<file path="config.mk">
export PLATFORM = asap7
export DESIGN_NAME = cordic_seq
export DESIGN_NICKNAME = d
export VERILOG_FILES = /design/src/rtl/cordic_pkg.sv /design/src/rtl/cordic_seq_fifo.sv /design/src/rtl/cordic_seq.sv
export SDC_FILE = /design/constraint.sdc
export NUM_CORES = 1
export LEC_CHECK = 0
export BUFFER_PORTS_ARGS = -buffer_cell BUFx4_ASAP7_75t_R
export CAP_MARGIN = 0
export CORE_ASPECT_RATIO = 1.5
export CORE_MARGIN = 1
export CORE_UTILIZATION = 52
export CORNER = BC
export DETAILED_ROUTE_END_ITERATION = 8
export PLACE_DENSITY = 0.84
export REMOVE_ABC_BUFFERS = 1
export SLEW_MARGIN = 25
export SYNTH_ARGS = -nofsm -noshare
export SYNTH_HDL_FRONTEND = slang
export SYNTH_SLANG_ARGS = --single-unit
</file>
<file path="constraint.sdc">
# times in ps, capacitances in fF
create_clock -name clk -period 190 [get_ports clk]
set_input_delay 38 -clock clk [delete_from_list [all_inputs] [get_ports clk]]
set_output_delay 38 -clock clk [all_outputs]
set_load 2 [all_outputs]
</file>
<file path="src/rtl/cordic_pkg.sv">
// Shared types and defaults for the CORDIC operand sequencer.
// Holds the FSM encoding, the float32 container type and the qNaN returned on watchdog expiry.
package cordic_pkg;

  typedef logic [31:0] float32_t;

  typedef enum logic [1:0] {
    ST_IDLE  = 2'd0,
    ST_ISSUE = 2'd1,
    ST_BUSY  = 2'd2,
    ST_HOLD  = 2'd3
  } seq_state_t;

  localparam float32_t FLOAT32_QNAN    = 32'h7FC0_0000;
  localparam int       DEF_FIFO_DEPTH  = 4;
  localparam int       DEF_TIMEOUT_CYC = 64;

endpackage

</file>
<file path="src/rtl/cordic_seq_fifo.sv">
// Synchronous show-ahead FIFO: head_dat is the oldest entry whenever empty is low.
// Zero-latency read; caller must not push when full or pop when empty.
module cordic_seq_fifo #(
  parameter int WIDTH = 32,
  parameter int DEPTH = 4
) (
  input  logic             clk,
  input  logic             rst_n,
  input  logic             push,
  input  logic [WIDTH-1:0] push_dat,
  input  logic             pop,
  output logic [WIDTH-1:0] head_dat,
  output logic             full,
  output logic             empty
);

  localparam int            AW      = $clog2(DEPTH);
  localparam logic [AW:0]   PTR_ONE = 1;

  logic [WIDTH-1:0] mem [DEPTH];
  logic [AW:0]      wr_ptr;
  logic [AW:0]      rd_ptr;

  // Pointers carry one extra wrap bit so full and empty are distinguishable.
  always_ff @(posedge clk or negedge rst_n) begin
    if (!rst_n) begin
      wr_ptr <= '0;
      rd_ptr <= '0;
    end else begin
      if (push) wr_ptr <= wr_ptr + PTR_ONE;
      if (pop)  rd_ptr <= rd_ptr + PTR_ONE;
    end
  end

  always_ff @(posedge clk) begin
    if (push) mem[wr_ptr[AW-1:0]] <= push_dat;
  end

  assign head_dat = mem[rd_ptr[AW-1:0]];
  assign empty    = (wr_ptr == rd_ptr);
  assign full     = (wr_ptr[AW] != rd_ptr[AW]) && (wr_ptr[AW-1:0] == rd_ptr[AW-1:0]);

endmodule

</file>
<file path="src/rtl/cordic_seq.sv">
// Queues float angles and feeds them one at a time to an external CORDIC core, holding each result until accepted.
// Optional watchdog under CORDIC_SEQ_TIMEOUT_EN returns qNaN and sets sticky err when the core stalls in BUSY.
module cordic_seq
  import cordic_pkg::*;
#(
  parameter int FIFO_DEPTH  = DEF_FIFO_DEPTH,
  parameter int TIMEOUT_CYC = DEF_TIMEOUT_CYC
) (
  input  logic        clk,
  input  logic        reset,
  input  logic        clk_en,
  input  logic        in_valid,
  input  logic [31:0] in_data,
  output logic        in_ready,
  output logic        core_start,
  output logic [31:0] core_x_ft,
  input  logic        core_done,
  input  logic [31:0] core_y_ft,
  output logic        out_valid,
  output logic [31:0] out_data,
  input  logic        out_ready,
  output logic        err,
  output logic [15:0] res_cnt
);

  if (FIFO_DEPTH < 2 || (FIFO_DEPTH & (FIFO_DEPTH - 1)) != 0 || TIMEOUT_CYC < 1) begin : g_bad_param
    $error("cordic_seq: FIFO_DEPTH must be a power of two >= 2 and TIMEOUT_CYC >= 1");
  end

  seq_state_t state;
  float32_t   fifo_head;
  logic       fifo_full;
  logic       fifo_empty;
  logic       push;
  logic       pop;
  logic       busy_first;

  assign in_ready   = reset & clk_en & ~fifo_full;
  assign push       = in_valid & in_ready;
  assign pop        = clk_en & ~fifo_empty &
                      ((state == ST_IDLE) | ((state == ST_HOLD) & out_ready));
  assign core_start = clk_en & (state == ST_ISSUE);

  cordic_seq_fifo #(
    .WIDTH (32),
    .DEPTH (FIFO_DEPTH)
  ) u_fifo (
    .clk      (clk),
    .rst_n    (reset),
    .push     (push),
    .push_dat (in_data),
    .pop      (pop),
    .head_dat (fifo_head),
    .full     (fifo_full),
    .empty    (fifo_empty)
  );

`ifdef CORDIC_SEQ_TIMEOUT_EN
  localparam int              WD_W    = $clog2(TIMEOUT_CYC) + 1;
  localparam logic [WD_W-1:0] WD_LAST = WD_W'(TIMEOUT_CYC - 1);
  localparam logic [WD_W-1:0] WD_ONE  = 1;

  logic [WD_W-1:0] wdog;
  logic            err_q;

  assign err = err_q;
`else
  assign err = 1'b0;
`endif

  always_ff @(posedge clk or negedge reset) begin
    if (!reset) begin
      state      <= ST_IDLE;
      core_x_ft  <= '0;
      out_valid  <= 1'b0;
      out_data   <= '0;
      res_cnt    <= '0;
      busy_first <= 1'b0;
`ifdef CORDIC_SEQ_TIMEOUT_EN
      wdog       <= '0;
      err_q      <= 1'b0;
`endif
    end else if (clk_en) begin
      case (state)
        ST_IDLE: begin
          if (!fifo_empty) begin
            core_x_ft <= fifo_head;
            state     <= ST_ISSUE;
          end
        end
        ST_ISSUE: begin
          busy_first <= 1'b1;
          state      <= ST_BUSY;
`ifdef CORDIC_SEQ_TIMEOUT_EN
          wdog       <= '0;
`endif
        end
        ST_BUSY: begin
          // core_done may still be high from the previous operation on the first BUSY cycle.
          busy_first <= 1'b0;
          if (!busy_first && core_done) begin
            out_data  <= core_y_ft;
            out_valid <= 1'b1;
            state     <= ST_HOLD;
          end
`ifdef CORDIC_SEQ_TIMEOUT_EN
          else if (wdog == WD_LAST) begin
            out_data  <= FLOAT32_QNAN;
            out_valid <= 1'b1;
            err_q     <= 1'b1;
            state     <= ST_HOLD;
          end else begin
            wdog <= wdog + WD_ONE;
          end
`endif
        end
        ST_HOLD: begin
          if (out_ready) begin
            out_valid <= 1'b0;
            res_cnt   <= res_cnt + 16'd1;
            if (!fifo_empty) begin
              core_x_ft <= fifo_head;
              state     <= ST_ISSUE;
            end else begin
              state <= ST_IDLE;
            end
          end
        end
        default: state <= ST_IDLE;
      endcase
    end
  end

endmodule

</file>
Yosys cells after proc, flatten, opt, wreduce, memory -nomap -nowiden
Memories as Yosys holds them, arrays and structs flattened.
Cells that the tools add are included.
{ "word_totals": {"input_bits": 70, "ff_bits": 90, "wordCells": 58, "output_inout_bits": 84, "memories": 1, "mem_bits_rw": 128} }
{ "classes": {"n_mux": 14, "addsub": 3, "n_bitwise": 10, "eq_ne": 9, "n_reduce_logical": 13} }
{ "mem_list": {"columns": ["name", "depth", "word_bits", "read_ports", "rd_ports_with_merged_regs", "wr", "line", "source"], "rows": [
  ["u_fifo.mem", 4, 32, 1, 0, 1, "cordic_seq_fifo.sv:20", "logic [WIDTH-1:0] mem [DEPTH];"]
]} }
{ "ops": {"columns": ["operator", "count"], "rows": [
  ["32-bit two-way mux", 2],
  ["32-bit one-hot mux with 2 select lines", 1],
  ["16-bit by 1-bit adder with 16-bit output (second input constant)", 1],
  ["3-bit AND reduction", 3],
  ["2-bit one-hot mux with 4 select lines", 1],
  ["4-bit AND reduction", 2],
  ["1-bit AND", 7],
  ["3-bit by 1-bit adder with 3-bit output (second input constant)", 2],
  ["2-bit two-way mux", 3],
  ["2-bit inequality test (second input constant)", 3],
  ["2-bit nonzero test", 3],
  ["1-bit two-way mux", 5],
  ["2-bit == test (second input constant)", 2],
  ["1-bit one-hot mux with 2 select lines", 2],
  ["3-bit == test", 1],
  ["2-bit by 1-bit == test with 1-bit output (second input constant)", 1],
  ["2-bit == test", 1],
  ["1-bit logical AND", 2],
  ["2-bit logical NOT", 1],
  ["1-bit inverter", 2],
  ["2-bit AND reduction", 1],
  ["1-bit logical NOT", 1],
  ["1-bit inequality test", 1],
  ["1-bit bitwise OR", 1]
]} }

Longest topological paths before layout
Gate-level depths: netlist of run 1.
{ "depth": {"ltp_word": 7, "ltp_mapped": 8, "ltp_nobuf": 5} }

By module
A second synthesis of run 1 with hierarchy kept.
{ "hier_totals": {"hier_cells": 1125, "area_unflattened_um2": 153.046} }
{ "by_module_without_submodules": {"columns": ["module", "seq_area_each_um2", "cells_per_inst", "n_inst", "area_each_um2"], "rows": [
  ["cordic_seq_fifo", 39.599, 737, 1, 91.854],
  ["cordic_seq", 31.843, 388, 1, 61.192]
]} }

Worst setup path after synthesis of run 1
No wires, ideal clock.
{ "synth_timing": {"path_type": "register to register", "start": "register u_fifo.rd_ptr[1]", "end": "register u_fifo.wr_ptr[2]", "n_path_buf": 3, "required_time_ps": 175.3, "arrival_ps": 195.2, "setup_ps": 14.7, "setup_slack_ps": -19.9, "stages_incl_launch_ff": 8, "period_less_slack_ps": 209.9, "cell_sequence": "DFFASRHQNx1 > BUFx3 > XOR2x2 > OR3x2 > AND5x1 > BUFx6f > BUFx4f > XNOR2x2"} }
{ "synth_between": {"elab_chain_cells": 5} }
{ "synth_lines": {"columns": ["item", "line", "source"], "rows": [
  ["start, declared", "cordic_seq_fifo.sv:22", "logic [AW:0] rd_ptr;"],
  ["start signal, assigned", "cordic_seq_fifo.sv:31", "if (pop) rd_ptr <= rd_ptr + PTR_ONE;"],
  ["2-bit == test", "cordic_seq_fifo.sv:41", "assign full = (wr_ptr[AW] != rd_ptr[AW]) && (wr_ptr[AW-1:0] == rd_ptr[AW-1:0]);"],
  ["1-bit logical AND", "cordic_seq_fifo.sv:41", null],
  ["1-bit inverter", "cordic_seq.sv:38", "assign in_ready = reset & clk_en & ~fifo_full;"],
  ["1-bit AND", "cordic_seq.sv:38", null],
  ["1-bit AND", "cordic_seq.sv:39", "assign push = in_valid & in_ready;"],
  ["end signal, assigned", "cordic_seq_fifo.sv:30", "if (push) wr_ptr <= wr_ptr + PTR_ONE;"],
  ["end, declared", "cordic_seq_fifo.sv:21", "logic [AW:0] wr_ptr;"]
]} }
No other way between the ends.
A chain may end at the register's enable or synchronous reset.

Worst setup path after layout of run 1
{ "layout_timing": {"start": "register u_fifo.rd_ptr[0]", "end": "output in_ready"} }
{ "layout_between": {"elab_chain_cells": 4} }
{ "layout_lines": {"columns": ["item", "line", "source"], "rows": [
  ["2-bit == test", "cordic_seq_fifo.sv:41", null],
  ["1-bit logical AND", "cordic_seq_fifo.sv:41", null],
  ["1-bit inverter", "cordic_seq.sv:38", null],
  ["1-bit AND", "cordic_seq.sv:38", null],
  ["end, declared", "cordic_seq.sv:14", "output logic in_ready,"]
]} }
No other way between the ends.

==> results of run 1 <==
-- registers in the layout, summed over array words and instances, names as in the netlist --
register       flops
out_valid          1
res_cnt           16
busy_first         1
u_fifo.rd_ptr      3
out_data          32
core_x_ft         32
u_fifo.wr_ptr      3
u_fifo.mem       128
state              2
-- synthesized netlist by cell type (all sizes together) --
cell type | number | share of area, %
TIEHI | 1 | 0.031
AO21 | 196 | 12
AND3 | 3 | 0.19
AND2 | 41 | 2.5
AOI211 | 1 | 0.12
OR4 | 4 | 0.29
AND5 | 4 | 0.33
XOR2 | 4 | 0.46
OR5 | 5 | 0.41
NAND2 | 34 | 2.1
OR2 | 5 | 0.31
DFFASRHQN | 90 | 24
NOR3 | 1 | 0.11
AO211 | 1 | 0.17
INV | 152 | 4.7
TIELO | 1 | 0.031
AOI21 | 33 | 2.7
OR3 | 9 | 0.57
OA211 | 65 | 5.4
NOR2 | 164 | 10
DFFHQN | 128 | 26
BUF | 66 | 3.8
AND4 | 1 | 0.072
XNOR2 | 19 | 2.2
OAI21 | 4 | 0.33
-- logic make-up (layout without fill, tap and decap cells) --
group,after synthesis,in the layout,share of synthesized area [%]
compound gates,300,300,20.90
simple gates,271,272,17.12
flops,218,218,50.70
buf+inv,218,676,8.588
xor+xnor,23,23,2.628
other cells,2,91,0.06208
-- critical path, cell delays in order, from the launching register on --
cell         delay (ps)
DFFASRHQNx1          46
XOR2x2               25
OR3x2                26
AND2x4               15
BUFx6f               12
-- how the worst max path moves through the flow --
stage | to | slack (ps) | depth (start not counted)
after floorplan | u_fifo.wr_ptr[2]$_DFFE_PN0P_ | -384 | 4
after global placement | core_x_ft[21]$_DFFE_PN0P_ | -12 | 8
after detailed placement | core_x_ft[6]$_DFFE_PN0P_ | -12 | 8
after CTS | in_ready | -45 | 4
after global routing | in_ready | -51 | 4
final | in_ready | -45 | 4
-- power breakdown --
| part | switching, W | total [W] | internal, W |
|---|---|---|---|
| Sequential | 0.000833 | 0.00407 | 0.00324 |
| Combinational | 0.00213 | 0.00529 | 0.00316 |
| Clock | 0.000622 | 0.00132 | 0.000702 |
| Total | 0.00359 | 0.0107 | 0.00710 |
-- metal layers --
| layer | up-vias | global-route usage, % | share of wire, % |
|---|---|---|---|
| M7 | - | 0 | 0 |
| M6 | 0 | 0 | 0 |
| M5 | 0 | 3.138 | 3.5 |
| M4 | 128 | 1.759 | 11 |
| M3 | 871 | 25.24 | 54 |
| M2 | 6210 | 23.50 | 31 |
| M1 | 4278 | - | - |
-- metrics by stage --
step                      hold slack (ps)  instances
after floorplan                     21.10       1055
after global placement              39.27       1414
after detailed placement            39.51       1414
after CTS                         0.09195       1641
after global routing               -2.074       1728
final                             -0.3840       1728
-- timing repair --
action,4_1_cts,5_1_grt
pin swaps,42,26
setup buffers,43,72
setup endpoints to repair,171,263
cloned,16,19
hold buffers,129,3
resized for setup,64,226
hold endpoints to repair,193,7
-- final cells by class --
cell class | count | area (um2) | share of cell area, %
Clock buffer | 36 | 5.278 | 2.529
Clock inverter | 6 | 0.4082 | 0.1956
Inverter | 152 | 6.823 | 3.270
Multi-Input combinational cell | 595 | 65.27 | 31.28
Sequential cell | 218 | 71.44 | 34.23
Tap cell | 148 | 4.316 | 2.068
Tie cell | 91 | 3.980 | 1.907
Timing Repair Buffer | 482 | 51.18 | 24.52
==> run metrics, run 1 <==
hpwl dp=1839 um; Initial Utilization=52.66%; post-route setup TNS=-4167 ps; Final Util=78.00%; CTS clk-pin slew, worst paths=around 13 ps; CP required=152 ps; IO Count=154; most frequent cells in the layout=AO21x1 (196), INVx1 (145), BUFx2 (136); Skew-Pair Late Insertion Delay=72 ps; wire length per cell=roughly 2.1 um; Worst setup EP type=output pin; vias in the first global route=10190; Max VDD drop=around 0.013 V; crit path launch=u_fifo.rd_ptr[0]$_DFFE_PN0P_; most common cell after layout, fill and taps aside=AO21x1; die area=342.2 um2; reg2reg end=u_fifo.mem[3][31]$_DFFE_PP_; pre-CTS WS=-12.22 ps; Synth Cell Area=between 100 and 150 um2; Final Hold Fails=2; register bit count reported by yosys=218; Final Cell Area=208.7 um2; worst path arrival time=197 ps; Tot Pwr=~0.011 W; CTS tree=built; share of post-route cells with drive strength above 1=49.94%; Tcrit/Tclk final=123.8%; hold_ws=-0.3840 ps; worst-case clock buffer depth=3; failing checks=hold timing, setup timing; via count=about 11000; RSZ-0062 raised after global routing=yes; Mapped Cells=1032; Avg Inst Size Synth=0.1365 um2; Seq/Total Area, Yosys=50.70%; reg2reg start=u_fifo.rd_ptr[0]$_DFFE_PN0P_; First-pass DRT Iterations=4; Layout fillers=965; Port Buffers=152; Layout area overhead=48.10%; Lkg Pwr=133.9 nW; Pwr per Cell Area=51220 nW/um2; WL final=3675 um; fmax=4.252 GHz; WS Path Type=reg2out; nets=1633; Iter 0 DRT Violations=343; Critical Path Start Type=register; status=complete, but fails checks; Max-Cap Viols=0; Clock Skew=around 5.6 ps; Slew HR=41.08%; final antenna-violating net count=0; CTS buffer count=23; Remaining Overflow, GRT=0; M4 wire len=407 um; Post-DP Area=167.0 um2; Final Max Tran Viols=0; final antenna diode count=0; Root Buffer=BUFx4; M3 wire len=1984 um; Worst-Margin Slew=188.5 ps; Reg2Reg Depth=9; CTS sink count=218; GRT Util Overall=11.10%; slack of the critical path=-45.17 ps; Die W=15.44 um; RePlAce Congestion=0.5732; final setup violating endpoints=approximately 180; Hold Path Class=in2async; Die Y-Extent=22.16 um; Vias per Instance=6.648; M2 wire length=1154 um; largest net degree at the start of global routing=91; Tmin final=235.2 ps; synth unique cells=31; Core ar.=267.6 um2; R2R setup slack=-36 ps; DRC Markers=0; Critical Path Fanout Max=2; FP Rows=between 70 and 80; H-Tree Depth=1; first-pass GRT wire length=5012 um; synth warn=1
(Power assumes the default switching activity.)
==> run 2: changes to the inputs <==
- PLACE_DENSITY: 0.84 -> 0.78
==> run 2 against run 1 <==
Against the previous run: critical endpoint unchanged; largest cell class unchanged; wire length is 12% lower; the flow finishes with violations (setup timing); sequential power is 4% lower; global-route usage is 0.19 points higher.
==> run metrics, run 2 (synthesized netlist as in run 1, its figures left out) <==
status=complete, but fails checks; failing checks=setup timing; Worst-Margin Slew=165.0 ps; Reg2Reg Depth=8; hpwl dp=1863 um; number of flip-flops in the largest register=128; most common cell after layout, fill and taps aside=AO21x1; FP Rows=74; wire length per cell=1.915 um; worst-case clock buffer depth=3; pre-CTS WS=-14.04 ps; CTS tree=built; WL final=3226 um; final antenna diode count=0; Pwr per Cell Area=~50000 nW/um2; Remaining Overflow, GRT=0; fmax=~4.0 GHz; GRT Util Overall=11.29%; Skew-Pair Late Insertion Delay=approximately 70 ps; Max-Cap Viols=0; Final Hold Fails=0; reg2reg start=u_fifo.rd_ptr[0]$_DFFE_PN0P_; Critical Path Start Type=register; IO Count=approximately 150; via count=10660; First-pass DRT Iterations=4; Iter 0 DRT Violations=287; H-Tree Depth=1; fin cells=around 1700; Port Buffers=between 150 and 200; vias in the first global route=10110; CTS clk-pin slew, worst paths=13 ps; placed instance count=1420; final setup violating endpoints=168; Worst path slowest cell=DFFASRHQNx1; Clock Skew=5.241 ps; Tmin final=248.1 ps; worst path arrival time=~210 ps; CP required=152 ps; CTS buffer count=23; slack of the critical path=-58.12 ps; crit-path cells=XNOR2x2, OR3x2, BUFx3, AND2x4, BUFx6f; Lkg Pwr=roughly 120 nW; RSZ-0062 raised after global routing=yes; RePlAce Congestion=about 0.55; nets=1592; largest net degree at the start of global routing=91; hold_ws=~0.22 ps; die area=between 300 and 400 um2; crit path launch=u_fifo.rd_ptr[2]$_DFFE_PN0P_; Vias per Instance=about 6.3; Layout fillers=1229; first-pass GRT wire length=5079 um; Slew HR=48.42%; Die Y-Extent=22.16 um; Max VDD drop=0.01320 V; final antenna-violating net count=0; Initial Utilization=52.66%; Layout area overhead=37.55%; share of post-route cells with drive strength above 1=40.99%; most frequent cells in the layout=AO21x1 (196), NOR2x1 (162), BUFx4 (148), BUFx2 (148), INVx1 (147); CP endpoint=in_ready; area of the multi-input gates=a little under 60 um2; Core ar.=267.6 um2; CTS sink count=218; DRC Markers=0; max incr delay on CP=~46 ps; Worst setup EP type=output pin; WS Path Type=reg2out; R2R setup slack=-18 ps; Tcrit/Tclk final=130.6%; Root Buffer=BUFx4; reg2reg end=u_fifo.mem[3][9]$_DFFE_PP_; Hold Path Class=in2async; Die W=approximately 15 um; register area=71.44 um2; Final Max Tran Viols=0; Critical Path Fanout Max=2; Final Util=72.44%
-- run 2: changes by cell type in the layout (fill, tap and decap cells not counted), sizes merged --
| cell | before | now |
|---|---|---|
| BUF | 518 | 478 |
| INV | 158 | 156 |
| AND3 | 4 | 3 |
-- run 2: how the worst min path moves through the flow --
stage                                  endpoint  slack [ps]                       from  cells past startpoint
floorplan                busy_first$_DFFE_PN0P_          21                      reset                      0
global placement      core_x_ft[20]$_DFFE_PN0P_          39  core_x_ft[20]$_DFFE_PN0P_                      1
detailed placement     core_x_ft[0]$_DFFE_PN0P_          40   core_x_ft[0]$_DFFE_PN0P_                      1
CTS                 u_fifo.mem[1][22]$_DFFE_PP_       0.003                in_data[22]                      3
global route         u_fifo.mem[3][8]$_DFFE_PP_         0.3                 in_data[8]                      3
finish                 out_data[27]$_DFFE_PN0P_         0.2                      reset                      3
-- run 2: power breakdown --
part | switching (W) | leakage (nW) | internal (W)
sequential | 0.000653 | 30.4 | 0.00324
clock | 0.000590 | 4.25 | 0.000648
combinational | 0.00191 | 82.4 | 0.00271
total | 0.00316 | 117 | 0.00659
-- run 2: critical path, delay by kind of cell (launching register included) --
kind,cells,cell delay (ps)
xor gates and xnor gates,1,27
and+or+nand+nor,2,38
buffers and inverters,2,27
DFF,1,46
-- run 2: repair_timing --
action	in CTS	in global routing
endpoints found under the setup margin	169	192
setup buffers	39	25
gates resized for setup	82	26
hold buffers	127	12
gates cloned	25	0
pin swaps	43	12
hold endpoints to repair	171	33
-- run 2: stage by stage --
stage / instance area [um2] / TNS [ps] / power (W)
5_1_grt: 193.8 / -2649 / 0.01005
3_3_place_gp: 167.1 / -1172 / 0.008007
3_5_place_dp: 167.1 / -1333 / 0.008058
4_1_cts: 189.5 / -1826 / 0.009609
6_report: 193.8 / -2053 / 0.009750
2_1_floorplan: 139.4 / -62099 / 0.006839
-- run 2: cell type report --
cell class | count | share of cell area (%)
Sequential cell | 218 | 36.86
Tap cell | 148 | 2.227
Clock buffer | 36 | 2.595
Tie cell | 91 | 2.054
Multi-Input combinational cell | 594 | 30.08
Clock inverter | 4 | 0.1128
Timing Repair Buffer | 442 | 22.56
Inverter | 152 | 3.513
-- run 2: routing by layer --
layer	wire (um)	global-route usage (%)
M7	0	0
M6	0	0
M5	91	2.088
M4	319	2.088
M3	1724	26.21
M2	1090	23.98
==> run 3: changes to the inputs <==
- MAX_ROUTING_LAYER: default -> M5
==> run 3 against run 2 <==
Against the previous run: the flow still finishes with violations (setup timing); register-to-register slack worse by 7 ps; wire length is 5.2% higher; non-clock buffer count is 32 higher; critical path depth stayed put; setup slack worse by 1.6 ps; sequential power hardly changed; maximum frequency is 0.65% lower; first-iteration DRC count is 15% lower; count of clock-buffer cells in the layout is 7 higher; critical endpoint unchanged.
==> run metrics, run 3 (synthesized netlist as in run 1, its figures left out) <==
Hold Path Class=in2async; First-pass DRT Iterations=4; Iter 0 DRT Violations=243; final setup violating endpoints=171; number of flip-flops in the largest register=128; Slew HR=between 40% and 50%; via count=~11000; IO Count=154; Clock Skew=5.680 ps; vias in the first global route=just over 10000; worst path arrival time=212 ps; slack of the critical path=-59.73 ps; M4 wire len=349 um; Remaining Overflow, GRT=0; status=complete, but fails checks; most frequent cells in the layout=AO21x1 (196), NOR2x1 (162), INVx1 (145); Max VDD drop=between 0.01 and 0.015 V; nets=1625; fmax=4.004 GHz; Die Y-Extent=22.16 um; CTS buffer count=24; Tot Pwr=slightly above 0.01 W; Skew-Pair Late Insertion Delay=72 ps; CTS clk-pin slew, worst paths=13 ps; Worst-Margin Slew=around 190 ps; share of post-route cells with drive strength above 1=42.47%; M3 wire len=between 1500 and 2000 um; Lkg Pwr=121.3 nW; FP Rows=74; Max-Cap Viols=0; Critical Path Fanout Max=2; failing checks=setup timing; first-pass GRT wire length=5146 um; CP required=152 ps; Port Buffers=152; fin cells=1721; Tmin final=249.7 ps; WP buf/inv=2; RePlAce Congestion=between 0.5 and 0.6; cell family with most CP delay=flip-flops; Pwr per Cell Area=51000 nW/um2; Final Max Tran Viols=0; Initial Utilization=52.66%; wire length per cell=1.972 um; final antenna diode count=0; WS Path Type=reg2out; Layout area overhead=40.79%; post-route setup TNS=-2686 ps; Core ar.=267.6 um2; RSZ-0062 raised after global routing=yes; die area=342.2 um2; Critical Path Start Type=register; largest net degree at the start of global routing=91; DRC Markers=0; H-Tree Depth=1; final antenna-violating net count=0; M2 wire length=approximately 1100 um; CTS tree=built; GRT Util Overall=14.87%; Root Buffer=BUFx4; most common cell after layout, fill and taps aside=AO21x1; max incr delay on CP=46 ps; placed instance count=around 1400; Worst setup EP type=output pin; crit-path cells=XOR2x2, OR3x2, BUFx3, AND2x4, BUFx6f; Die W=15.44 um; Tcrit/Tclk final=131.4%; worst-case clock buffer depth=3; Final Hold Fails=0; Vias per Instance=6.391; Worst path slowest cell=DFFASRHQNx1; WL final=3393 um; Max Used Layer=M5; Final Util=74.14%; CTS sink count=between 200 and 250; hpwl dp=1851 um
run 3: changes by cell type in the layout (fill, tap and decap cells not counted), moves of 2 or more:
cell     previous run  this run
BUFx4f             11        36
BUFx4             148       137
BUFx3              90       116
BUFx2             148       142
INVx3               3         0
BUFx12f            11        15
INVx2               5         7
INVx1             147       145
run 3: routing by layer:
metal	up-vias	track usage (%)
M2	5951	24.54
M6	0	-
M5	0	2.076
M3	705	26.32
M7	-	-
M1	4262	-
M4	81	2.020
run 3: path summary, 6_finish.rpt:
path / start / end / slack, ps / depth (start not counted)
setup reg to reg: u_fifo.rd_ptr[0]$_DFFE_PN0P_ / u_fifo.mem[2][7]$_DFFE_PP_ / -26 / 8
hold reg to reg: core_x_ft[0]$_DFFE_PN0P_ / core_x_ft[0]$_DFFE_PN0P_ / 39 / 1
min in group clk: core_y_ft[4] / out_data[4]$_DFFE_PN0P_ / 9 / 4
max in group asynchronous: reset / core_x_ft[20]$_DFFE_PN0P_ / 126 / 3
setup / recovery: u_fifo.wr_ptr[0]$_DFFE_PN0P_ / in_ready / -60 / 5
hold / removal: reset / out_data[19]$_DFFE_PN0P_ / 4 / 3
run 3: final cells by class:
| class | count | area [um2] |
|---|---|---|
| inverter | 152 | 6.780 |
| clock buffer | 43 | 5.847 |
| multi-input combinational | 594 | 58.23 |
| timing repair buffer | 474 | 47.73 |
| tap | 148 | 4.316 |
| sequential | 218 | 71.44 |
| tie | 91 | 3.980 |
| clock inverter | 1 | 0.05832 |
| fill | 1192 | 69.18 |
run 3: report_power, final:
part	leakage [nW]	switching [W]	internal [W]
logic	86.2	0.00201	0.00289
clock network	4.78	0.000607	0.000737
registers	30.4	0.000639	0.00324
run 3: repair_timing:
action / in CTS / in global routing
pin swaps: 35 / 24
hold endpoints to repair: 187 / 11
hold buffers: 130 / 3
setup buffers: 41 / 62
cloned: 26 / 3
endpoints found under the setup margin: 172 / 228
resized for setup: 87 / 48
run 3: tightest hold or removal path, stage by stage:
cell,delay (ps)
BUFx2,10
BUFx4,18
BUFx6f,29
run 3: per-stage QoR:
stage	hold WS, ps	worst slack, ps	cell area (um2)
2_1_floorplan	21.10	-384.0	139.4
3_3_place_gp	39.14	-10.75	166.7
3_5_place_dp	39.35	-14.09	166.7
4_1_cts	0.06004	-60.47	191.0
5_1_grt	1.421	-66.25	198.4
6_report	4.015	-59.73	198.4
